**src/rtl/wormy_matrix_scan.sv**
```systemverilog
// 4x4 LED matrix row scanner with per-frame snapshot and 3-bit PWM brightness.
// Optional per-row blanking is enabled by defining WORMY_SCAN_BLANK_EN.
module wormy_matrix_scan #(
  parameter int DWELL = 64,
  parameter int BLANK = 4
) (
  input  logic        clk,
  input  logic        rst,
  input  logic [15:0] arena_on,
  input  logic [2:0]  brightness,
  output logic [3:0]  row_n,
  output logic [3:0]  col,
  output logic        frame_start
);

  localparam int TW = $clog2(DWELL) + 1;
  localparam int BW = $clog2(BLANK) + 1;
  localparam int CW = (TW > BW) ? TW : BW;

  typedef enum logic {PH_BLANK, PH_ACTIVE} phase_t;

`ifdef WORMY_SCAN_BLANK_EN
  localparam phase_t ROW_ENTRY = PH_BLANK;
`else
  localparam phase_t ROW_ENTRY = PH_ACTIVE;
`endif

  phase_t        phase, nphase;
  logic [1:0]    row, nrow;
  logic [CW-1:0] cnt, ncnt;
  logic [15:0]   frame_buf, nbuf;
  logic [2:0]    bright, nbright;
  logic          started;
  logic          boundary;
  logic [TW-1:0] thr;
  logic [3:0]    ncol;

  // Outputs are registered from the next-state values, so the frame_start
  // cycle already shows the freshly captured frame.
  always_comb begin
    boundary = !started ||
               (phase == PH_ACTIVE && row == 2'd3 && cnt == CW'(DWELL - 1));
    nphase   = phase;
    nrow     = row;
    ncnt     = cnt;
    nbuf     = frame_buf;
    nbright  = bright;
    if (boundary) begin
      nphase  = ROW_ENTRY;
      nrow    = 2'd0;
      ncnt    = '0;
      nbuf    = arena_on;
      nbright = brightness;
    end else if (phase == PH_BLANK) begin
      if (cnt == CW'(BLANK - 1)) begin
        nphase = PH_ACTIVE;
        ncnt   = '0;
      end else begin
        ncnt = cnt + CW'(1);
      end
    end else if (cnt == CW'(DWELL - 1)) begin
      nphase = ROW_ENTRY;
      nrow   = row + 2'd1;
      ncnt   = '0;
    end else begin
      ncnt = cnt + CW'(1);
    end
    // Threshold is one bit wider than the dwell count so full duty (8/8) fits.
    thr  = TW'({1'b0, nbright} + 4'd1) * TW'(DWELL / 8);
    ncol = (ncnt < CW'(thr)) ? nbuf[{nrow, 2'b00} +: 4] : 4'h0;
  end

  always_ff @(posedge clk) begin
    if (rst) begin
      started     <= 1'b0;
      phase       <= PH_BLANK;
      row         <= 2'd0;
      cnt         <= '0;
      frame_buf   <= 16'h0000;
      bright      <= 3'd0;
      row_n       <= 4'b1111;
      col         <= 4'b0000;
      frame_start <= 1'b0;
    end else begin
      started     <= 1'b1;
      phase       <= nphase;
      row         <= nrow;
      cnt         <= ncnt;
      frame_buf   <= nbuf;
      bright      <= nbright;
      frame_start <= boundary;
      row_n       <= (nphase == PH_ACTIVE) ? ~(4'b0001 << nrow) : 4'b1111;
      col         <= (nphase == PH_ACTIVE) ? ncol : 4'b0000;
    end
  end

endmodule

```
**config.mk**
```make
export PLATFORM = ihp-sg13g2
export DESIGN_NAME = wormy_matrix_scan
export DESIGN_NICKNAME = d
export VERILOG_FILES = /design/src/rtl/wormy_matrix_scan.sv
export SDC_FILE = /design/constraint.sdc
export NUM_CORES = 1
export LEC_CHECK = 0
export BUFFER_PORTS_ARGS = -buffer_cell sg13g2_buf_4
export CAP_MARGIN = 20
export CORE_ASPECT_RATIO = 1.25
export CORE_UTILIZATION = 45
export DETAILED_ROUTE_END_ITERATION = 8
export PLACE_DENSITY = 0.65
export SLEW_MARGIN = 20
export SYNTH_ARGS = -nofsm -noshare
export SYNTH_HDL_FRONTEND = slang
export SYNTH_SLANG_ARGS = --single-unit
export TNS_END_PERCENT = 100
```
**constraint.sdc**
```tcl
create_clock -name clk -period 2 [get_ports clk]
set_clock_uncertainty 0.1 [all_clocks]
set_input_delay 0.2 -clock clk [delete_from_list [all_inputs] [get_ports clk]]
set_output_delay 0.2 -clock clk [all_outputs]
set_load 0.05 [all_outputs]
```
# [After elaboration in Yosys (flattened, before gate mapping)]
# Cells that the tools add are included.
[classes] add_sub_neg=3 n_lt_le_gt_ge=1 n_eq_ne=3 n_shift=2 muxes=13 bitwise_logic=3 n_reduce_logical=6
[op_table] cell="$mux W7" count=4
[op_table] cell="$mux W16" count=1
[op_table] cell="$shiftx A16 B5 Y4" count=1
[op_table] cell="$add A7 B1 Y7 const B" count=1
[op_table] cell="$eq A7 B2 Y1 const B" count=1
[op_table] cell="$eq A7 B6 Y1 const B" count=1
[op_table] cell="$lt A7 B7 Y1" count=1
[op_table] cell="$mux W2" count=3
[op_table] cell="$add A3 B1 Y4 const B" count=1
[op_table] cell="$mux W1" count=4
[op_table] cell="$not A4 Y4" count=1
[op_table] cell="$shl A1 B2 Y4 const A" count=1
[op_table] cell="$mux W3" count=1
[op_table] cell="$reduce_or A3 Y1" count=1
[op_table] cell="$add A2 B1 Y2 const B" count=1
[op_table] cell="$eq A2 B2 Y1 const B" count=1
[op_table] cell="$logic_and A1 B1 Y1" count=2
[op_table] cell="$not A1 Y1" count=2
[op_table] cell="$reduce_or A2 Y1" count=1
[op_table] cell="$logic_not A1 Y1" count=1
[op_table] cell="$logic_or A1 B1 Y1" count=1
[word_totals] ff_bits=39

# [Longest topological paths before layout]
# Gate-level depths: netlist (run 1).
[logic_depth] ltp_word=9 mapped_depth=8 mapped_depth_nobuf=6

# [Least setup slack after synthesis (run 1)]
# Ideal clock, no wire load.
[synth_path] path_kind="reg2reg" from="reg cnt[2]" to="reg col[3]" setup_time_ps=128 t_arrival_ps=1068 required_time_ps=1772 path_slack_ps=705 path_stages_with_launch=7 n_path_buf=1 path_cell_list="dfrbpq_1 > nand4_1 > nor4_2 > buf_1 > mux2_1 > a22oi_1 > a21oi_1"
[synth_via] elab_chain_cells=8 word_cells_on_any_way=23 classes_between="add/sub (2); order compare (1); eq/ne (2); shift (1); mux (12); bitwise (2); reduce/logical (3)"
[synth_lines] element="start: declaration" line_no="30" source="logic [CW-1:0] cnt, ncnt;"
[synth_lines] element="start signal: assignment" line_no="88" source="cnt <= ncnt;"
[synth_lines] element="$eq A7 B6 Y1" line_no="42, 61"
[synth_lines] element="$logic_and A1 B1 Y1" line_no="42" source="(phase == PH_ACTIVE && row == 2'd3 && cnt == CW'(DWELL - 1));"
[synth_lines] element="$logic_or A1 B1 Y1" line_no="41" source="boundary = !started ||"
[synth_lines] element="$mux W3" line_no="48" source="if (boundary) begin"
[synth_lines] element="$add A3 B1 Y4" line_no="69" source="thr = TW'({1'b0, nbright} + 4'd1) * TW'(DWELL / 8);"
[synth_lines] element="$lt A7 B7 Y1" line_no="70" source="ncol = (ncnt < CW'(thr)) ? nbuf[{nrow, 2'b00} +: 4] : 4'h0;"
[synth_lines] element="$not A1 Y1 (no line)"
[synth_lines] element="$reduce_or A3 Y1 (no line)"
[synth_lines] element="end signal: assignment" line_no="93" source="col <= (nphase == PH_ACTIVE) ? ncol : 4'b0000;"
[synth_lines] element="end: declaration" line_no="12" source="output logic [3:0] col,"
# Parallel ways exist; a longest one is shown, timed or not.
# A chain may end at the register's enable or synchronous reset.

# [Final worst setup path (run 1)]
[layout_path] from="reg cnt[5]" to="reg col[2]"
# The elaborated chain is that of the path after synthesis.

==> results of run 1 <==
==> tightest hold or removal path: stages <==
cell     delay [ns]
buf_4          0.06
nand2_1        0.03
a21oi_1        0.05
==> metrics by stage <==
| step | std cells | hold slack, ns | area (um^2) | worst slack [ns] | total power (uW) |
|---|---|---|---|---|---|
| floorplan | 270 | 0.158 | 3930 | 0.705 | 1160 |
| global placement | 300 | 0.183 | 4350 | 0.377 | 1200 |
| detailed placement | 300 | 0.189 | 4350 | 0.335 | 1200 |
| CTS | 310 | 0.0324 | 4490 | 0.325 | 1540 |
| global route | 310 | 0.0188 | 4490 | 0.190 | 1590 |
| finish | 310 | 0.0413 | 4490 | 0.300 | 1530 |
==> per-layer routing <==
layer,vias to the layer above,GRT usage (%)
Metal4,0,0.190
Metal1,931,-
Metal3,36,8.15
Metal2,724,17.2
Metal5,-,0
==> state kept, by name, summed over array words and instances, names as in the netlist <==
| register | flops |
|---|---|
| phase | 1 |
| row_n | 4 |
| cnt | 7 |
| frame_buf | 16 |
| bright | 3 |
| started | 1 |
| frame_start | 1 |
| row | 2 |
| col | 4 |
==> final cells by class <==
| class | count | area [um^2] | share of cell area, % |
|---|---|---|---|
| Sequential cell | 39 | 1910 | 42.6 |
| Multi-Input combinational cell | 172 | 1600 | 35.6 |
| Timing Repair Buffer | 44 | 530 | 11.8 |
| Tie cell | 39 | 283 | 6.31 |
| Clock buffer | 9 | 131 | 2.91 |
| Inverter | 6 | 32.7 | 0.728 |
| Clock inverter | 1 | 5.44 | 0.121 |
==> worst max-delay path by stage <==
stage                        end  depth (start not counted)
after floorplan           col[3]                          6
after global placement    col[2]                          8
after detailed placement  col[2]                          8
after CTS                 col[2]                          8
after global routing      col[2]                          8
final                     col[2]                          8
==> placed cells by master, fill, tap and decap left out <==
master / Yosys / final
buf_4: 0 / 38
xnor2_1: 5 / 5
or4_1: 1 / 1
nand3b_1: 4 / 4
nor2b_1: 4 / 4
nand2b_1: 6 / 6
nor4_1: 1 / 1
and2_1: 6 / 6
dfrbpq_1: 39 / 39
nand2_1: 55 / 55
or2_1: 2 / 2
a22oi_1: 4 / 4
nor3_1: 2 / 2
nor2_1: 14 / 14
nand3_1: 6 / 6
o21ai_1: 11 / 11
or3_1: 1 / 1
tiehi: 1 / 39
nand4_1: 2 / 2
buf_1: 10 / 15
mux2_1: 6 / 6
a221oi_1: 3 / 3
inv_1: 6 / 7
nor4_2: 1 / 1
a21o_1: 4 / 4
a21oi_1: 34 / 34
==> cell families (layout without fill, tap and decap cells) <==
| kind of cell | count (synthesis) | count (layout) |
|---|---|---|
| AND/OR/NAND/NOR | 105 | 105 |
| AO/OA/AOI/OAI | 56 | 56 |
| multiplexers | 6 | 6 |
| XOR/XNOR | 5 | 5 |
| buffers and inverters | 20 | 60 |
| other | 1 | 39 |
| flip-flops | 39 | 39 |
==> power groups by stage <==
stage          Combinational, uW  Sequential, uW  Clock (uW)
2_1_floorplan               50.8            1110           0
3_3_place_gp                 103            1100           0
3_5_place_dp                 103            1100           0
4_1_cts                      104            1090         348
5_1_grt                      116            1090         380
6_report                     103            1090         335
==> flow_metrics.env, run 1 <==
export IMPL_nNetsFinal=332
export IMPL_cpMostUsedCell="buf_1"
export IMPL_path_cells="nand4_1 > nor4_2 > buf_1 > buf_1 > nor2_1 > a221oi_1 > a21o_1 > a21oi_1"
export IMPL_areaGrowthSynthToFinish_pct=22.8
export IMPL_rows=26
export IMPL_pwr_share_clk_pct=21.9
export IMPL_startpoint_type="flip-flop"
export IMPL_ir_drop_mv=3.62
export IMPL_r2r_start="cnt[5]"
export IMPL_synth_compound_gate_area_share_pct=14.9
export IMPL_synth_xor_area_share_pct=1.99
export IMPL_grt_max_degree=9
export IMPL_max_stage_delay_ns=0.27
export IMPL_worst_path_dominant_cell_family="simple AND/OR/NAND/NOR gates"
export IMPL_p_switching_uw=239
export IMPL_grt_total_usage_pct=6.02
export IMPL_htree_levels=3
export IMPL_synth_cell_types=26
export IMPL_fp_dieArea_um2=15700
export IMPL_path_clk_slew_ns=0.04
export IMPL_reg2reg_slack_ns=0.30
export IMPL_routedWlPerCell_um=20.2
export IMPL_critPathArrivalTime_ns=1.70
export IMPL_post_cts_setup_buffer_count=0
export IMPL_drc=0
export IMPL_place_hpwl_um=4850
export IMPL_initialDrtViolationCount=79
export IMPL_wl_metal2_um=3580
export IMPL_avgViaCountPerCell=5.45
export IMPL_gp_congestion=0.463
export IMPL_die_h_um=136
export IMPL_worst_path_buf_inv=2
export IMPL_die_w_um=116
export IMPL_antenna_found_initial=0
export IMPL_wl_metal3_um=2450
export IMPL_synthTopCellsByArea="dfrbpq_1 52%, nand2_1 11%, a21oi_1 8.4%"
export IMPL_intPower_uw=1290
export IMPL_clock_latency_ns=0.23
export IMPL_path_class="reg -> reg"
export IMPL_end_kind="flip-flop"
export IMPL_cts_repair_resized=0
export IMPL_synth_seq_area_share_pct=52.3
export IMPL_final_util_pct=57.0
export IMPL_synth_simple_area_share_pct=23.8
export IMPL_io_buffers=29
export IMPL_drv_cap=0
export IMPL_cts_root_buf="buf_4"
export IMPL_cts_buffers_inserted=9
export IMPL_syn_cell_area_um2=3660
export IMPL_max_freq_mhz=588
export IMPL_cp_slowest_cell="nor4_2"
export IMPL_num_vias=1691
export IMPL_totalWireLength_um=6260
export IMPL_ant_nets=0
export IMPL_cts_sinks=39
export IMPL_holdPathEnd="frame_buf[14]"
export IMPL_start_util_pct=46.4
export IMPL_tightest_slew_ns=0.301
export IMPL_grt_pass1_wl_um=10200
export IMPL_switching_share_pct=15.7
export IMPL_worstPathRequired_ns=2.00
export IMPL_final_period_utilization_pct=85.0
export IMPL_hold_path_class="in -> reg"
export IMPL_synth_area_per_cell_um2=15.8
export IMPL_synth_most_common_cell="nand2_1"
export IMPL_clockBufferDepth=2
export IMPL_diodes=0
export IMPL_slew_headroom_pct=88.0
export IMPL_synth_comb_area_leader="simple AND/OR/NAND/NOR gates"
export IMPL_synth_flop_cell="dfrbpq_1"
export IMPL_maxSlewViolCount=0
export IMPL_io_pins=30
export IMPL_period_minus_slack_ns=1.70
export IMPL_synth_top_area_share_pct=52.3
export IMPL_status="complete, no violations"
export IMPL_core_area_um2=7880
export IMPL_cp_max_fo=8
export IMPL_fin_setup_tns_ns=0
export IMPL_ys_ff_latch=39
export IMPL_synth_cells=232
export IMPL_yosys_warnings=1
export IMPL_hold_violations=0
export IMPL_hold_depth=3
export IMPL_p_comb_share_pct=6.8
export IMPL_rr_endpoint="col[2]"
export IMPL_pwr_share_seq_pct=71.3
export IMPL_synthMuxAreaShare_pct=2.98
export IMPL_power_density_nw_per_um2=340
export IMPL_top_layer="Metal4"
export IMPL_ys_top_cells_by_count="55 x nand2_1, 39 x dfrbpq_1, 34 x a21oi_1"
export IMPL_cts_tree="done"
export IMPL_rr_worst_depth=8
export IMPL_firstDrtPassIters=4
export IMPL_fill_cells=470
export IMPL_rsz0062_at_grt="no"
export IMPL_final_layout_size_suffix_gt1_share_pct=12.6
export IMPL_hold_start="arena_on[14]"
export IMPL_grt_pass1_vias=1742
export IMPL_cts_hold_buf=0
export IMPL_grt_ovfl_total=0
export IMPL_wl_metal4_um=233
export IMPL_setup_violations_final=0
export IMPL_drv_fanout=0
export IMPL_startpoint="cnt[5]"
export IMPL_tap_cells=0
export IMPL_yosys_area_top_type="dfrbpq_1"
export IMPL_p_leak_uw=0.225
Note: power is estimated with default switching activity, not from simulation.
==> inputs of run 2 (changes only) <==
Settings changed: PLACE_DENSITY 0.65 to 0.68.
Clock period 2 ns to 1.4 ns, I/O delays scaled along.
==> flow_metrics.env, run 2 (synthesis results as in run 1) <==
export IMPL_status="finished, violations left"
export IMPL_violations="setup timing"
export IMPL_final_util_pct=66.1
export IMPL_diodes=0
export IMPL_areaGrowthSynthToFinish_pct=42.3
export IMPL_grt_max_degree=9
export IMPL_num_vias=1924
export IMPL_critPathArrivalTime_ns=1.42
export IMPL_grt_total_usage_pct=6.58
export IMPL_p_switching_uw=358
export IMPL_largest_reg_flops=16
export IMPL_setup_ws_ns=-0.0177
export IMPL_rsz0062_at_grt="yes"
export IMPL_core_area_um2=7880
export IMPL_drv_cap=0
export IMPL_top_layer="Metal4"
export IMPL_end_kind="flip-flop"
export IMPL_worstPathRequired_ns=1.41
export IMPL_routedWlPerCell_um=19.4
export IMPL_nNetsFinal=388
export IMPL_startpoint_type="flip-flop"
export IMPL_power_density_nw_per_um2=430
export IMPL_grt_pass1_vias=1888
export IMPL_ant_nets=0
export IMPL_drv_fanout=0
export IMPL_gp_congestion=0.473
export IMPL_totalWireLength_um=7090
export IMPL_max_freq_mhz=705
export IMPL_die_w_um=116
export IMPL_final_period_utilization_pct=101
export IMPL_layout_commonest_cell="nand2_1"
export IMPL_hold_violations=0
export IMPL_cp_slowest_cell="dfrbpq_2"
export IMPL_wl_metal4_um=237
export IMPL_start_util_pct=46.4
export IMPL_io_buffers=29
export IMPL_pwr_share_clk_pct=21.5
export IMPL_grt_pass1_wl_um=11400
export IMPL_top_regs="frame_buf: 16 flops, cnt: 7 flops"
export IMPL_finalNonFillerCells=366
export IMPL_maxSlewViolCount=0
export IMPL_htree_levels=3
export IMPL_clock_latency_ns=0.23
export IMPL_pwr_share_seq_pct=69.5
export IMPL_whs_ns=0.197
export IMPL_dpl_cell_count=318
export IMPL_path_clk_slew_ns=0.04
export IMPL_wl_metal3_um=2610
export IMPL_initialDrtViolationCount=84
export IMPL_p_leak_uw=0.198
export IMPL_p_comb_share_pct=9.0
export IMPL_cts_sinks=39
export IMPL_tap_cells=0
export IMPL_setup_violations_final=3
export IMPL_hold_path_class="reg -> reg"
export IMPL_switching_share_pct=16.0
export IMPL_fp_dieArea_um2=15700
export IMPL_place_hpwl_um=5010
export IMPL_largest_register="frame_buf"
export IMPL_intPower_uw=1880
export IMPL_max_stage_delay_ns=0.20
export IMPL_layout_common_cells="53 x nand2_1, 40 x buf_4, 39 x tiehi, 38 x buf_1, 36 x dfrbpq_1"
export IMPL_slew_headroom_pct=89.3
export IMPL_io_pins=30
export IMPL_clockBufferDepth=2
export IMPL_cts_root_buf="buf_4"
export IMPL_die_h_um=136
export IMPL_period_minus_slack_ns=1.42
export IMPL_tightest_slew_ns=0.269
export IMPL_antenna_found_initial=0
export IMPL_cts_buffers_inserted=9
export IMPL_ir_drop_mv=4.39
export IMPL_drc=0
export IMPL_avgViaCountPerCell=5.26
export IMPL_final_layout_size_suffix_gt1_share_pct=18.0
export IMPL_cp_max_fo=6
export IMPL_cts_tree="done"
export IMPL_firstDrtPassIters=4
export IMPL_rows=26
export IMPL_path_cells="nand4_1 > nor4_2 > buf_2 > buf_8 > buf_1 > mux2_1 > a22oi_1 > a21oi_2"
export IMPL_wl_metal2_um=4240
export IMPL_grt_ovfl_total=0
export IMPL_path_class="reg -> reg"
==> run 2: cell count changes in the layout (fill, tap and decap cells not counted), moves of 3 or more <==
cell           previous run  this run
dfrbpq_2                  0         3
buf_8                     0         3
a21oi_1                  34        30
a21oi_2                   0         4
dfrbpq_1                 39        36
nor2_1                   14        11
dlygate4sd3_1             0        20
nor2_2                    0         3
buf_1                    15        38
buf_2                     0         8
==> run 2: worst max-delay path, delay by kind of cell (launching register included) <==
kind,cells,cell delay (ns)
multiplexers,1,0.15
buffers and inverters,3,0.34
flip-flops,1,0.20
AO/OA/AOI/OAI,2,0.19
AND/OR/NAND/NOR,2,0.32
==> run 2: power by group through the flow <==
| stage | logic, uW | clock network [uW] | registers (uW) |
|---|---|---|---|
| 3_5_place_dp | 152 | 0 | 1570 |
| 2_1_floorplan | 72.5 | 0 | 1580 |
| 5_1_grt | 220 | 543 | 1560 |
| 3_3_place_gp | 150 | 0 | 1570 |
| 6_report | 202 | 482 | 1560 |
| 4_1_cts | 189 | 501 | 1560 |
==> run 2: routing by layer <==
metal   global-route usage [%]  up-vias
Metal3                    8.70       50
Metal2                    19.3      830
Metal1                       -     1044
Metal5                       0        -
Metal4                       0        0
==> run 2: path summary, 6_finish.rpt <==
path         slack [ns]         start  cells after the start      endpoint
min reg2reg        0.20  frame_buf[1]                      2  frame_buf[1]
max reg2reg       -0.02        cnt[3]                      8        col[2]
max               -0.02        cnt[3]                      8        col[2]
min                0.20  frame_buf[1]                      2  frame_buf[1]
==> run 2: per-stage QoR <==
stage                     total power [uW]  cell area (um^2)  setup TNS (ns)  setup WS (ns)
final                                 2240              5200         -0.0347        -0.0177
after global routing                  2320              5200          -0.332        -0.0928
after CTS                             2250              5040               0        0.00445
after detailed placement              1730              4490         -0.0901        -0.0377
after global placement                1720              4490         -0.0280        -0.0280
after floorplan                       1650              3930               0          0.105
==> run 2: repair_timing <==
item	4_1_cts	5_1_grt
setup buffers	13	10
pin swaps	4	12
hold buffers	20	0
setup endpoints to repair	15	32
hold endpoints to repair	20	0
gates resized for setup	4	29
==> run 2: cell type report <==
| cell class | count | area (um^2) |
|---|---|---|
| Multi-Input combinational cell | 172 | 1640 |
| Fill cell | 408 | 2670 |
| Clock buffer | 9 | 131 |
| Clock inverter | 1 | 5.44 |
| Sequential cell | 39 | 1920 |
| Tie cell | 39 | 283 |
| Timing Repair Buffer | 100 | 1200 |
| Inverter | 6 | 32.7 |
